--- src/rtl/icache_responder.sv ---
// icache_responder: direct-mapped, one-word-per-line instruction cache with single-word refill.
module icache_responder #(
    parameter int SETS  = 16,
    parameter int IDX_W = $clog2(SETS)
) (
    input  logic        CLK,
    input  logic        RST,
    input  logic        imemREN,
    input  logic [31:0] imemaddr,
    input  logic        iflush,
    output logic        ihit,
    output logic [31:0] imemload,
    output logic        iREN,
    output logic [31:0] iaddr,
    input  logic        iwait,
    input  logic [31:0] iload,
    output logic [31:0] hit_count,
    output logic [31:0] miss_count
);
    localparam int TAG_W = 30 - IDX_W;
    typedef enum logic {IDLE, MISS} state_t;
    state_t state_q, state_d;
    logic [SETS-1:0] valid_q;
    logic [TAG_W-1:0] tag_q [SETS];
    logic [31:0] data_q [SETS];
    logic [31:0] miss_addr_q, miss_addr_d, hit_count_q, hit_count_d, miss_count_q, miss_count_d;
    logic [IDX_W-1:0] idx, fidx;
    logic [TAG_W-1:0] tag;
    logic miss, fill;
    always_comb begin
        idx          = imemaddr[IDX_W+1:2];
        tag          = imemaddr[31:IDX_W+2];
        fidx         = miss_addr_q[IDX_W+1:2];
        ihit         = state_q == IDLE && imemREN && valid_q[idx] && tag_q[idx] == tag && !iflush;
        miss         = state_q == IDLE && imemREN && !ihit && !iflush;
        fill         = state_q == MISS && !iwait;
        imemload     = state_q == IDLE ? data_q[idx] : 32'h0;
        iREN         = state_q == MISS;
        iaddr        = state_q == MISS ? miss_addr_q : 32'h0;
        state_d      = miss ? MISS : fill ? IDLE : state_q;
        miss_addr_d  = miss ? {imemaddr[31:2], 2'b00} : miss_addr_q;
        hit_count_d  = hit_count_q + {31'b0, ihit};
        miss_count_d = miss_count_q + {31'b0, miss};
        hit_count    = hit_count_q;
        miss_count   = miss_count_q;
    end
    always_ff @(posedge CLK) begin
        if (RST) begin
            state_q      <= IDLE;
            valid_q      <= '0;
            miss_addr_q  <= '0;
            hit_count_q  <= '0;
            miss_count_q <= '0;
            for (int i = 0; i < SETS; i++) begin
                tag_q[i]  <= '0;
                data_q[i] <= '0;
            end
        end else begin
            state_q      <= state_d;
            miss_addr_q  <= miss_addr_d;
            hit_count_q  <= hit_count_d;
            miss_count_q <= miss_count_d;
            // flush wins over a same-cycle fill: data/tag land but the line stays invalid
            if (iflush) valid_q <= '0;
            else if (fill) valid_q[fidx] <= 1'b1;
            if (fill) begin
                tag_q[fidx]  <= miss_addr_q[31:IDX_W+2];
                data_q[fidx] <= iload;
            end
        end
    end
endmodule

--- config.mk ---
export PLATFORM = asap7
export DESIGN_NAME = icache_responder
export DESIGN_NICKNAME = d
export VERILOG_FILES = /design/src/rtl/icache_responder.sv
export SDC_FILE = /design/constraint.sdc
export NUM_CORES = 1
export LEC_CHECK = 0
export BUFFER_PORTS_ARGS = -buffer_cell BUFx2_ASAP7_75t_R
export CAP_MARGIN = 20
export CORE_MARGIN = 1
export CORE_UTILIZATION = 32
export CORNER = BC
export DETAILED_ROUTE_END_ITERATION = 8
export HOLD_SLACK_MARGIN = 15.0
export SLEW_MARGIN = 5
export SYNTH_ARGS = -nofsm -noshare
export SYNTH_HDL_FRONTEND = slang
export SYNTH_SLANG_ARGS = --single-unit
export TNS_END_PERCENT = 50
--- constraint.sdc ---
# times in ps, capacitances in fF
create_clock -name CLK -period 1090 [get_ports CLK]
set_input_delay 218 -clock CLK [delete_from_list [all_inputs] [get_ports CLK]]
set_output_delay 218 -clock CLK [all_outputs]
set_load 5 [all_outputs]
; ---- After elaboration in Yosys (flattened, before gate mapping)
; Memory sizes are Yosys's and may differ from the RTL's.
; Cells that the tools add are included.
[op_classes]
n_addsub = 2
order_cmp = 3
eq_ne = 1
mux = 19
bitwise_logic = 2
reduce_logical = 15
[op_table]
columns = cell, n
row1 = 32-bit 2-to-1 mux, 3
row2 = 32-bit by 1-bit adder with 32-bit output, 2
row3 = 32-bit OR reduction, 1
row4 = 26-bit == test, 1
row5 = 26-bit 2-to-1 mux, 1
row6 = 26-bit OR reduction, 1
row7 = 16-bit OR, 1
row8 = 1-bit 2-to-1 mux, 11
row9 = "4-bit by 5-bit < comparator with 1-bit output, second input constant", 2
row10 = 1-bit logical AND, 8
row11 = 4-bit 2-to-1 mux, 2
row12 = 1-bit binary-select mux with 4-bit select, 1
row13 = 1-bit demux with 4-bit select, 1
row14 = "4-bit by 1-bit greater-or-equal comparator with 1-bit output, second input constant", 1
row15 = 1-bit logical NOT, 3
row16 = 2-bit nonzero test, 1
row17 = 2-bit OR reduction, 1
row18 = 1-bit inverter, 1
[word_totals]
reg_bits = 111
mem_bits_rw = 928
input_bits = 69
output_inout_bits = 130
elab_cells = 49
n_memories = 2
[mem_list]
columns = memory, depth, width, rd, rd_ports_with_merged_regs, write_ports, line_no
row1 = data_q, 16, 32, 1, 0, 16, 25  ; logic [31:0] data_q [SETS];
row2 = tag_q, 16, 26, 1, 0, 16, 24  ; logic [TAG_W-1:0] tag_q [SETS];

; ---- Longest topological paths before layout
; Gate-level depths: netlist (run 1).
[depth]
word_depth = 9
ltp_mapped = 17

; ---- Least setup slack after synthesis (run 1)
; No wires, ideal clock.
[synth_path]
path_type = input -> output
from = in imemaddr[3]
to = out ihit
t_arrival_ps = 487.7
required_time_ps = 872.0
setup_slack_ps = 384.3
path_stages = 12
path_cell_list = BUFx3 -> BUFx2 -> BUFx2 -> OA211x2 -> OR4x1 -> AOI21x1 -> XNOR2x2 -> OR5x1 -> OR4x1 -> BUFx6f -> INVx4 -> BUFx6f
[synth_between]
elab_chain_cells = 5
[synth_lines]
columns = element, line_no
row1 = start: declaration, 9  ; input logic [31:0] imemaddr,
row2 = branches (longest 3 deep; another with memory 16 x 26 bit), n/a
row3 = 1-bit logical AND (*) (2 in series), 34  ; ihit = state_q == IDLE && imemREN && valid_q[idx] && tag_q[idx] == tag && !iflush;
row4 = end: declaration, 11  ; output logic ihit,
; Every way passes the cells marked *. The select of a mux whose other input is x is not followed.

; ---- Worst setup path in the final report (run 1)
[layout_path]
from = in imemaddr[4]
to = out ihit
; The elaborated chain is that of the path after synthesis.

==> results.py, run 1 <==
metrics = {
    "synthesis": {
        "yosysWarnings": 1,
        "yosysTopAreaCellShare_pct": 39.9,
        "synth_compound_area_share_pct": 30.1,
        "async_reset_ff_share_pct": 0,
        "synth_most_common_cell": "OA211x2",
        "ys_top_cells_by_area": "DFFHQNx1, OA211x2, NAND2x1, BUFx2, AO21x1",
        "ys_seq_area_share_pct": 39.9,
        "synthAdderAreaFrac_pct": 0,
        "synth_comb_area_leader": "compound AO/OA/AOI/OAI gates",
        "yosys.area.top_type": "DFFHQNx1",
        "netlist_instances": 5946,
        "synth.distinct_cells": 40,
        "synth_ff_type": "DFFHQNx1",
        "ys_seq_elements": 1039,
        "syn_area_um2": 759,
        "synth_commonest_cells": "OA211x2, NAND2x1, DFFHQNx1, BUFx2, INVx1",
        "yosys.area_share.simple_pct": 20.5,
        "syn_area_per_cell_um2": 0.128,
        "synth-xor-area-share_pct": 0.317,
    },
    "clocking": {
        "hold_buffers": 0,
        "clock_latency_ps": 83,
        "clock_path_buffers": 3,
        "cts.sinks": 1039,
        "clkTransAtPathRegs_ps": 14,
        "htreeDepth": 2,
        "cts_buffers": 55,
        "postCtsSetupRepairBufs": 0,
        "cts_tree": "built",
        "cts.root.buffer_cell": "BUFx16f",
        "cts_resized": 0,
    },
    "sta": {
        "rsz0062_at_grt": "false",
        "layout_setup_ws_ps": 143,
        "hold_viol": 0,
        "period_minus_slack_ps": 947,
        "fin_crit_sh_pct": 86.9,
        "maxSlewHeadroom_pct": -16.1,
        "tns_ps": 0,
        "fin_hold_ws_ps": 35.6,
        "skew_ps": 14.1,
        "slew_violations": 106,
        "fmax_ghz": 1.06,
        "setup_violations": 0,
        "tightest_slew_ps": 372,
    },
    "floorplanning": {
        "core-area_mm2": 0.00236,
        "fp.dieH_um": 50.7,
        "die_w_um": 50.7,
        "die-area_mm2": 0.00257,
        "io_pins": 199,
        "rows": 180,
        "start_util_pct": 32.1,
    },
    "routing": {
        "wl_um": 21000,
        "drtIter0Drc": 1627,
        "drt_drc_violations_left": 0,
        "postRouteAntennaNets": 0,
        "wl_m3_um": 9980,
        "top_layer": "M7",
        "wl_m4_um": 2260,
        "viasPerCell": 9.29,
        "drt_pre_antenna_iters": 5,
        "num_vias": 56900,
        "wl_per_cell_um": 3.42,
        "wl_m2_um": 8210,
    },
    "placement": {
        "post-place-ws_ps": 180,
        "dp_hpwl_um": 11600,
        "portBuffers": 194,
        "gp_congestion": 0.559,
    },
    "grt": {
        "grt_usage_pct": 9.36,
        "grt_pass1_vias": 48400,
        "grt_pass1_wl_um": 30100,
        "grt_max_degree": 180,
        "overflow": 0,
    },
    "pwr": {
        "p_leak_nw": 533,
        "powerDensity_mw_per_mm2": 4060,
        "ir_drop_v": 0.00306,
    },
    "critical_path": {
        "cp.required_ps": 872,
        "worstSetupPathType": "input pin to primary output",
        "crit_arrival_ps": 729,
        "reg2reg_slack_ps": 550,
        "path_max_fanout": 86,
        "critPathCaptureType": "primary output",
        "critPathLaunchType": "input pin",
    },
    "outcome": {
        "violations": "slew limit",
        "status": "finished with violations",
    },
    "hold_path": {
        "hold_path_class": "flop to flop",
    },
    "finish": {
        "syn_to_final_growth_pct": 2.96,
        "diodes": 0,
        "finalNetCount": 5701,
        "layout-drive-gt1-share_pct": 36.3,
        "final_util_pct": 33.1,
    },
    "job": {
        "maxCapViolCount": 0,
    },
}
[cells by family (layout without fill, tap and decap cells)]
family / count (synthesis) / after routing
compound gates: 2002 / 2002
simple gates: 1735 / 1735
buf+inv: 1154 / 884
flops: 1039 / 1039
xor+xnor: 15 / 15
other cells: 1 / 2
[layer usage]
metal  global-route usage (%)  vias to the layer above
M7                          0                        -
M6                          0                        6
M5                       1.54                        6
M4                       1.98                      280
M3                       18.7                     3961
M2                       23.3                    32500
M1                          -                    20200
[through the flow]
| step | instances | cell area, um2 | power (W) |
|---|---|---|---|
| global placement | 6021 | 748 | 0.00183 |
| global route | 6128 | 782 | 0.00323 |
| CTS | 6125 | 781 | 0.00318 |
| floorplan | 5947 | 759 | 0.00178 |
| finish | 6128 | 782 | 0.00317 |
| detailed placement | 6023 | 748 | 0.00184 |
[path summary, 6_finish.rpt]
kind                from               to  cells past startpoint
max          imemaddr[4]             ihit                     11
min           valid_q[7]       valid_q[7]                      1
max reg2reg         iREN  miss_addr_q[25]                     10
min reg2reg   valid_q[7]       valid_q[7]                      1
[layout by cell type (no fill, tap or decap), types with 9 or more instances in the layout]
cell type	instances
NAND3x1	17
INVx3	11
BUFx4f	10
NOR2x1	67
BUFx16f	10
INVx1	516
AND5x1	14
OR2x2	38
AND3x1	58
BUFx24	56
BUFx3	39
AOI211x1	21
XNOR2x2	14
NAND2x1	1065
AND4x1	41
DFFHQNx1	1038
NAND2x2	11
OR5x1	21
BUFx2	198
OA211x2	1366
BUFx6f	23
OA21x2	76
AOI21x1	27
NOR3x1	9
OAI21x1	59
OR3x1	233
OA33x2	14
OA31x2	25
AO21x1	366
OR4x1	31
AND2x2	121
AO32x1	10
AO22x1	10
BUFx12	9
[sequential cells by signal (all words and copies together), names as in the netlist]
signal,cells
miss_count,32
tag_q,416
hit_count,32
data_q,512
iREN,1
miss_addr_q,30
valid_q,16
[worst max-delay path, cell delays in order]
cell and delay (ps):
BUFx5 18, BUFx16f 24, BUFx6f 60, OR3x1 51
AND3x1 21, OR3x1 23, AO22x1 25, OR4x1 38
OR4x1 38, INVx4 54, BUFx2 36
[area by class of cell]
type / instances / area, um2
multi-input combinational: 3752 / 388
timing repair buffer: 260 / 22.6
clock inverter: 15 / 2.48
tie: 2 / 0.0875
sequential: 1039 / 303
fill: 10400 / 1580
tap: 451 / 13.2
inverter: 522 / 23.0
clock buffer: 87 / 29.9
[power by group]
part	total [W]	switching, W	internal (W)
clock network	0.00138	0.000554	0.000827
registers	0.00146	0.00000916	0.00145
logic	0.000333	0.000196	0.000137
total	0.00317	0.000760	0.00241
(Power assumes the default switching activity.)
==> inputs of run 2 (changes only) <==
--- a/config.mk
+++ b/config.mk
@@ -8,10 +8,11 @@
 export BUFFER_PORTS_ARGS = -buffer_cell BUFx2_ASAP7_75t_R
 export CAP_MARGIN = 20
 export CORE_MARGIN = 1
-export CORE_UTILIZATION = 32
+export CORE_UTILIZATION = 55
 export CORNER = BC
 export DETAILED_ROUTE_END_ITERATION = 8
 export HOLD_SLACK_MARGIN = 15.0
+export PLACE_DENSITY = 0.74
 export SLEW_MARGIN = 5
 export SYNTH_ARGS = -nofsm -noshare
 export SYNTH_HDL_FRONTEND = slang
==> run 2 against run 1 <==
Net effect:
- the flow still finishes with violations (slew limit)
- sequential share of layout area up 0.73 points
- cell count is 2.0% lower
- register-to-register slack worse by 8 ps
- clock-buffer cell count unchanged
- hold slack better by 0.23 ps
- critical path depth increased by 1
- cell area shrank 1.8%
- sequential power about the same
- maximum frequency rose by 5.9%
- highest routed layer unchanged
==> results.py, run 2 (same netlist as run 1, synthesis figures left out) <==
metrics = {
    "sta": {
        "period_minus_slack_ps": 894,
        "layout_setup_ws_ps": 196,
        "slew_violations": 45,
        "tightest_slew_ps": 338,
        "hold_viol": 0,
        "fmax_ghz": 1.12,
        "skew_ps": 9.87,
        "maxSlewHeadroom_pct": -5.71,
        "fin_crit_sh_pct": 82.1,
        "tns_ps": 0,
        "rsz0062_at_grt": "false",
        "setup_violations": 0,
    },
    "clocking": {
        "hold_buffers": 0,
        "clkTransAtPathRegs_ps": 15,
        "htreeDepth": 2,
        "cts_buffers": 53,
        "clock_path_buffers": 3,
        "cts_tree": "built",
        "clock_latency_ps": 85,
        "cts.sinks": 1039,
        "cts.root.buffer_cell": "BUFx8",
        "postCtsSetupRepairBufs": 0,
        "cts_resized": 0,
    },
    "routing": {
        "drtIter0Drc": 1841,
        "wl_per_cell_um": 3.11,
        "drt_drc_violations_left": 0,
        "num_vias": 55900,
        "viasPerCell": 9.32,
        "postRouteAntennaNets": 0,
        "wl_um": 18700,
        "drt_pre_antenna_iters": 5,
    },
    "finish": {
        "finalNetCount": 5690,
        "multi_input_area_um2": 388,
        "largest_register_ffs": 512,
        "layout_commonest_cell": "OA211x2",
        "layout_common_cells": "OA211x2, NAND2x1, DFFHQNx1",
        "reg_top3": "data_q x512, tag_q x416",
        "fillers": 6847,
        "final_util_pct": 55.9,
        "layout-drive-gt1-share_pct": 36.1,
        "post_layout_nonfiller_instances": 6003,
        "syn_to_final_growth_pct": 1.05,
        "diodes": 0,
        "top_register": "data_q",
        "register_area_um2": 303,
    },
    "floorplanning": {
        "die-area_mm2": 0.00153,
        "io_pins": 199,
        "die_w_um": 39.2,
        "start_util_pct": 55.3,
        "core-area_mm2": 0.00137,
        "rows": 137,
        "fp.dieH_um": 39.2,
    },
    "placement": {
        "portBuffers": 194,
        "post-place-ws_ps": 200,
        "gp_congestion": 0.578,
        "dp.cells": 5908,
        "dp_hpwl_um": 10300,
    },
    "pwr": {
        "ir_drop_v": 0.00167,
        "intPower_w": 0.00216,
        "power_frac_seq_pct": 50.7,
        "p_switching_w": 0.000714,
        "comb_power_share_pct": 11.5,
        "clkPwrFrac_pct": 37.8,
        "switching_share_pct": 24.8,
        "p_leak_nw": 522,
        "powerDensity_mw_per_mm2": 3750,
        "finalPower_w": 0.00287,
    },
    "critical_path": {
        "crit_slowest_cell": "INVx3",
        "max_stage_delay_ps": 61,
        "crit_chain": "BUFx8 > INVx3 > BUFx3 > OA211x2 > OA33x2 > AND2x2 > XNOR2x2 > NAND2x1 > OR5x1 > OR4x1 > INVx4 > BUFx2",
        "worstSetupPathType": "input pin to primary output",
        "path_max_fanout": 71,
        "cp.required_ps": 872,
        "critPathCaptureType": "primary output",
        "critPathLaunchType": "input pin",
        "crit_arrival_ps": 676,
    },
    "outcome": {
        "violations": "slew limit",
        "status": "finished with violations",
    },
    "grt": {
        "grt_pass1_wl_um": 27400,
        "grt_pass1_vias": 47200,
        "grt_usage_pct": 14.0,
        "grt_max_degree": 190,
        "overflow": 0,
    },
    "hold_path": {
        "hold_path_class": "flop to flop",
    },
    "job": {
        "maxCapViolCount": 0,
    },
}
## run 2: changes by cell type in the layout (fill, tap and decap cells not counted), moves of 3 or more
| cell | delta |
|---|---|
| BUFx16f | +39 |
| BUFx24 | -52 |
| BUFx8 | +5 |
| INVx3 | -3 |
| BUFx3 | -4 |
| BUFx2 | +3 |
## run 2: area by class of cell
type	count	area share, %
sequential	1039	39.5
tie	2	0.0114
multi-input combinational	3752	50.5
timing repair buffer	251	2.71
clock buffer	87	2.90
tap	343	1.30
clock inverter	7	0.0760
inverter	522	3.00
## run 2: critical path: cells and delay by family
family / cells / cell delay (ps)
and+or+nand+nor: 4 / 105
AOI/OAI and AO/OA: 2 / 70
buffers and inverters: 5 / 219
xor gates and xnor gates: 1 / 25
## run 2: routing by layer
metal	global-route usage (%)	vias to the layer above	routed length, um
M7	0	-	6
M6	0	4	1
M5	2.13	8	420
M4	3.82	311	2690
M3	27.8	4463	8860
M2	34.8	31000	6720
M1	-	20200	-
## run 2: worst paths after layout
check,from,slack (ps),end,depth (start not counted)
worst max-delay path,imemaddr[2],196,ihit,12
worst max register to register,iREN,541,data_q[3][24],7
worst min-delay path,valid_q[1],36,valid_q[1],1
worst min register to register,valid_q[1],36,valid_q[1],1
## run 2: power groups by stage
stage               registers, W  logic, W  clock network [W]
global placement         0.00151  0.000319                  0
CTS                      0.00146  0.000321            0.00109
global route             0.00146  0.000338            0.00113
detailed placement       0.00151  0.000320                  0
finish                   0.00146  0.000330            0.00109
floorplan                0.00151  0.000272                  0
## run 2: per-stage QoR
step,hold slack [ps],cell area [um2]
after floorplan,34.2,759
after global placement,35.1,744
after detailed placement,35.6,744
after CTS,35.8,767
after global routing,37.3,767
final,35.8,767
==> inputs of run 3 (changes only) <==
==> constraint.sdc (replaced) <==
# times in ps, capacitances in fF
create_clock -name CLK -period 835 [get_ports CLK]
set_input_delay 167 -clock CLK [delete_from_list [all_inputs] [get_ports CLK]]
set_output_delay 167 -clock CLK [all_outputs]
set_load 5 [all_outputs]
==> run 3 against run 2 <==
Net effect:
- sequential power increased by 30%
- clock power increased by 38%
- cell count increased by 0.50%
- largest cell class unchanged
- setup slack got worse by 140 ps
- clock-buffer cell count decreased by 5
- highest routed layer is now M5
- register-to-register slack got worse by 250 ps
- via count decreased by 0.11%
- die area unchanged
- the run now ends clean
- non-clock buffer count increased by 26
- global-route usage increased by 0.059 points
- core utilization increased by 0.33 points
==> results.py, run 3 (same netlist as run 1, synthesis figures left out) <==
metrics = {
    "critical_path": {
        "critPathLaunchType": "input pin",
        "r2r_cells": 10,
        "worstSetupPathType": "input pin to primary output",
        "r2r-end": "miss_addr_q[25]",
        "crit_arrival_ps": 613,
        "path_max_fanout": 65,
        "r2r_start": "iREN",
        "reg2reg_slack_ps": 287,
        "critPathCaptureType": "primary output",
        "cp.required_ps": 668,
    },
    "routing": {
        "drt_pre_antenna_iters": 7,
        "wl_per_cell_um": 3.11,
        "drtIter0Drc": 1735,
        "wl_um": 18800,
        "drt_drc_violations_left": 0,
        "viasPerCell": 9.26,
        "num_vias": 55900,
        "postRouteAntennaNets": 0,
    },
    "floorplanning": {
        "start_util_pct": 55.3,
        "die_w_um": 39.2,
        "io_pins": 199,
        "rows": 137,
        "core-area_mm2": 0.00137,
        "fp.dieH_um": 39.2,
        "die-area_mm2": 0.00153,
    },
    "sta": {
        "tightest_slew_ps": 274,
        "skew_ps": 12.5,
        "setup_violations": 0,
        "fmax_ghz": 1.28,
        "fin_crit_sh_pct": 93.4,
        "maxSlewHeadroom_pct": 14.5,
        "slew_violations": 0,
        "rsz0062_at_grt": "false",
        "layout_setup_ws_ps": 55.0,
        "tns_ps": 0,
        "period_minus_slack_ps": 780,
        "hold_viol": 0,
    },
    "grt": {
        "grt_pass1_wl_um": 27600,
        "grt_usage_pct": 14.1,
        "grt_pass1_vias": 47200,
        "grt_max_degree": 115,
        "overflow": 0,
    },
    "placement": {
        "dp_hpwl_um": 10600,
        "portBuffers": 194,
        "post-place-ws_ps": 86.8,
        "gp_congestion": 0.584,
    },
    "clocking": {
        "clock_path_buffers": 3,
        "postCtsSetupRepairBufs": 0,
        "clock_latency_ps": 87,
        "cts_tree": "built",
        "hold_buffers": 0,
        "cts_buffers": 53,
        "clkTransAtPathRegs_ps": 16,
        "cts_resized": 0,
        "htreeDepth": 2,
        "cts.root.buffer_cell": "BUFx8",
        "cts.sinks": 1039,
    },
    "finish": {
        "top_register": "data_q",
        "layout_common_cells": "OA211x2, NAND2x1, DFFHQNx1",
        "reg_top3": "data_q x512, tag_q x416",
        "finalNetCount": 5716,
        "syn_to_final_growth_pct": 1.64,
        "layout-drive-gt1-share_pct": 36.4,
        "largest_register_ffs": 512,
        "layout_commonest_cell": "OA211x2",
        "diodes": 0,
    },
    "pwr": {
        "powerDensity_mw_per_mm2": 4960,
        "intPower_w": 0.00287,
        "p_switching_w": 0.000955,
        "switching_share_pct": 25.0,
        "comb_power_share_pct": 11.1,
        "p_leak_nw": 526,
        "ir_drop_v": 0.00335,
        "power_frac_seq_pct": 49.7,
        "clkPwrFrac_pct": 39.1,
    },
    "job": {
        "maxCapViolCount": 0,
    },
    "hold_path": {
        "hold_path_class": "flop to flop",
        "hp-start": "valid_q[5]",
        "holdPathEnd": "valid_q[5]",
        "hold_depth": 1,
    },
    "outcome": {
        "status": "complete, no violations",
    },
}
run 3: cell type report:
type,instances,area [um2]
clock buffers,82,23.2
well taps,343,10.0
repair buffers,277,23.3
clock inverters,16,1.59
tie cells,2,0.0875
fillers,6870,600
flip-flops and latches,1039,303
inverters,522,23.0
multi-input cells,3752,388
run 3: worst max path at each step:
stage / from / cells after the start / endpoint
after floorplan: imemaddr[3] / 12 / ihit
after global placement: imemaddr[4] / 12 / ihit
after detailed placement: imemaddr[4] / 12 / ihit
after CTS: imemaddr[4] / 12 / ihit
after global routing: imemaddr[3] / 11 / ihit
final: imemaddr[3] / 11 / ihit
run 3: worst max-delay path: stages:
cell	delay [ps]
BUFx6f	22
INVx3	60
AND2x2	54
AO22x1	26
OR3x1	31
AND3x1	18
OR4x1	28
OR4x1	38
OR4x1	38
INVx4	24
BUFx2	29
run 3: power by group through the flow:
stage                     clock network (W)  logic [W]  registers (W)
after floorplan                           0   0.000355        0.00197
after global placement                    0   0.000414        0.00197
after detailed placement                  0   0.000416        0.00197
after CTS                           0.00149   0.000416        0.00191
after global routing                0.00155   0.000438        0.00190
final                               0.00150   0.000426        0.00190
run 3: per-layer routing:
layer  wire [um]  GRT usage (%)
M5           445           2.14
M6             0              0
M7             0              0
M3          9020           28.3
M4          2620           3.53
M2          6700           34.7
run 3: per-stage QoR:
stage	cell area [um2]	cells	hold WS [ps]	power, W	util [%]
after floorplan	759	5947	34.2	0.00232	-
after global placement	746	5933	35.1	0.00238	54.4
after detailed placement	746	5933	35.5	0.00239	54.4
after CTS	771	6031	35.7	0.00382	56.2
after global routing	772	6033	36.5	0.00388	56.2
final	772	6033	35.7	0.00383	56.2
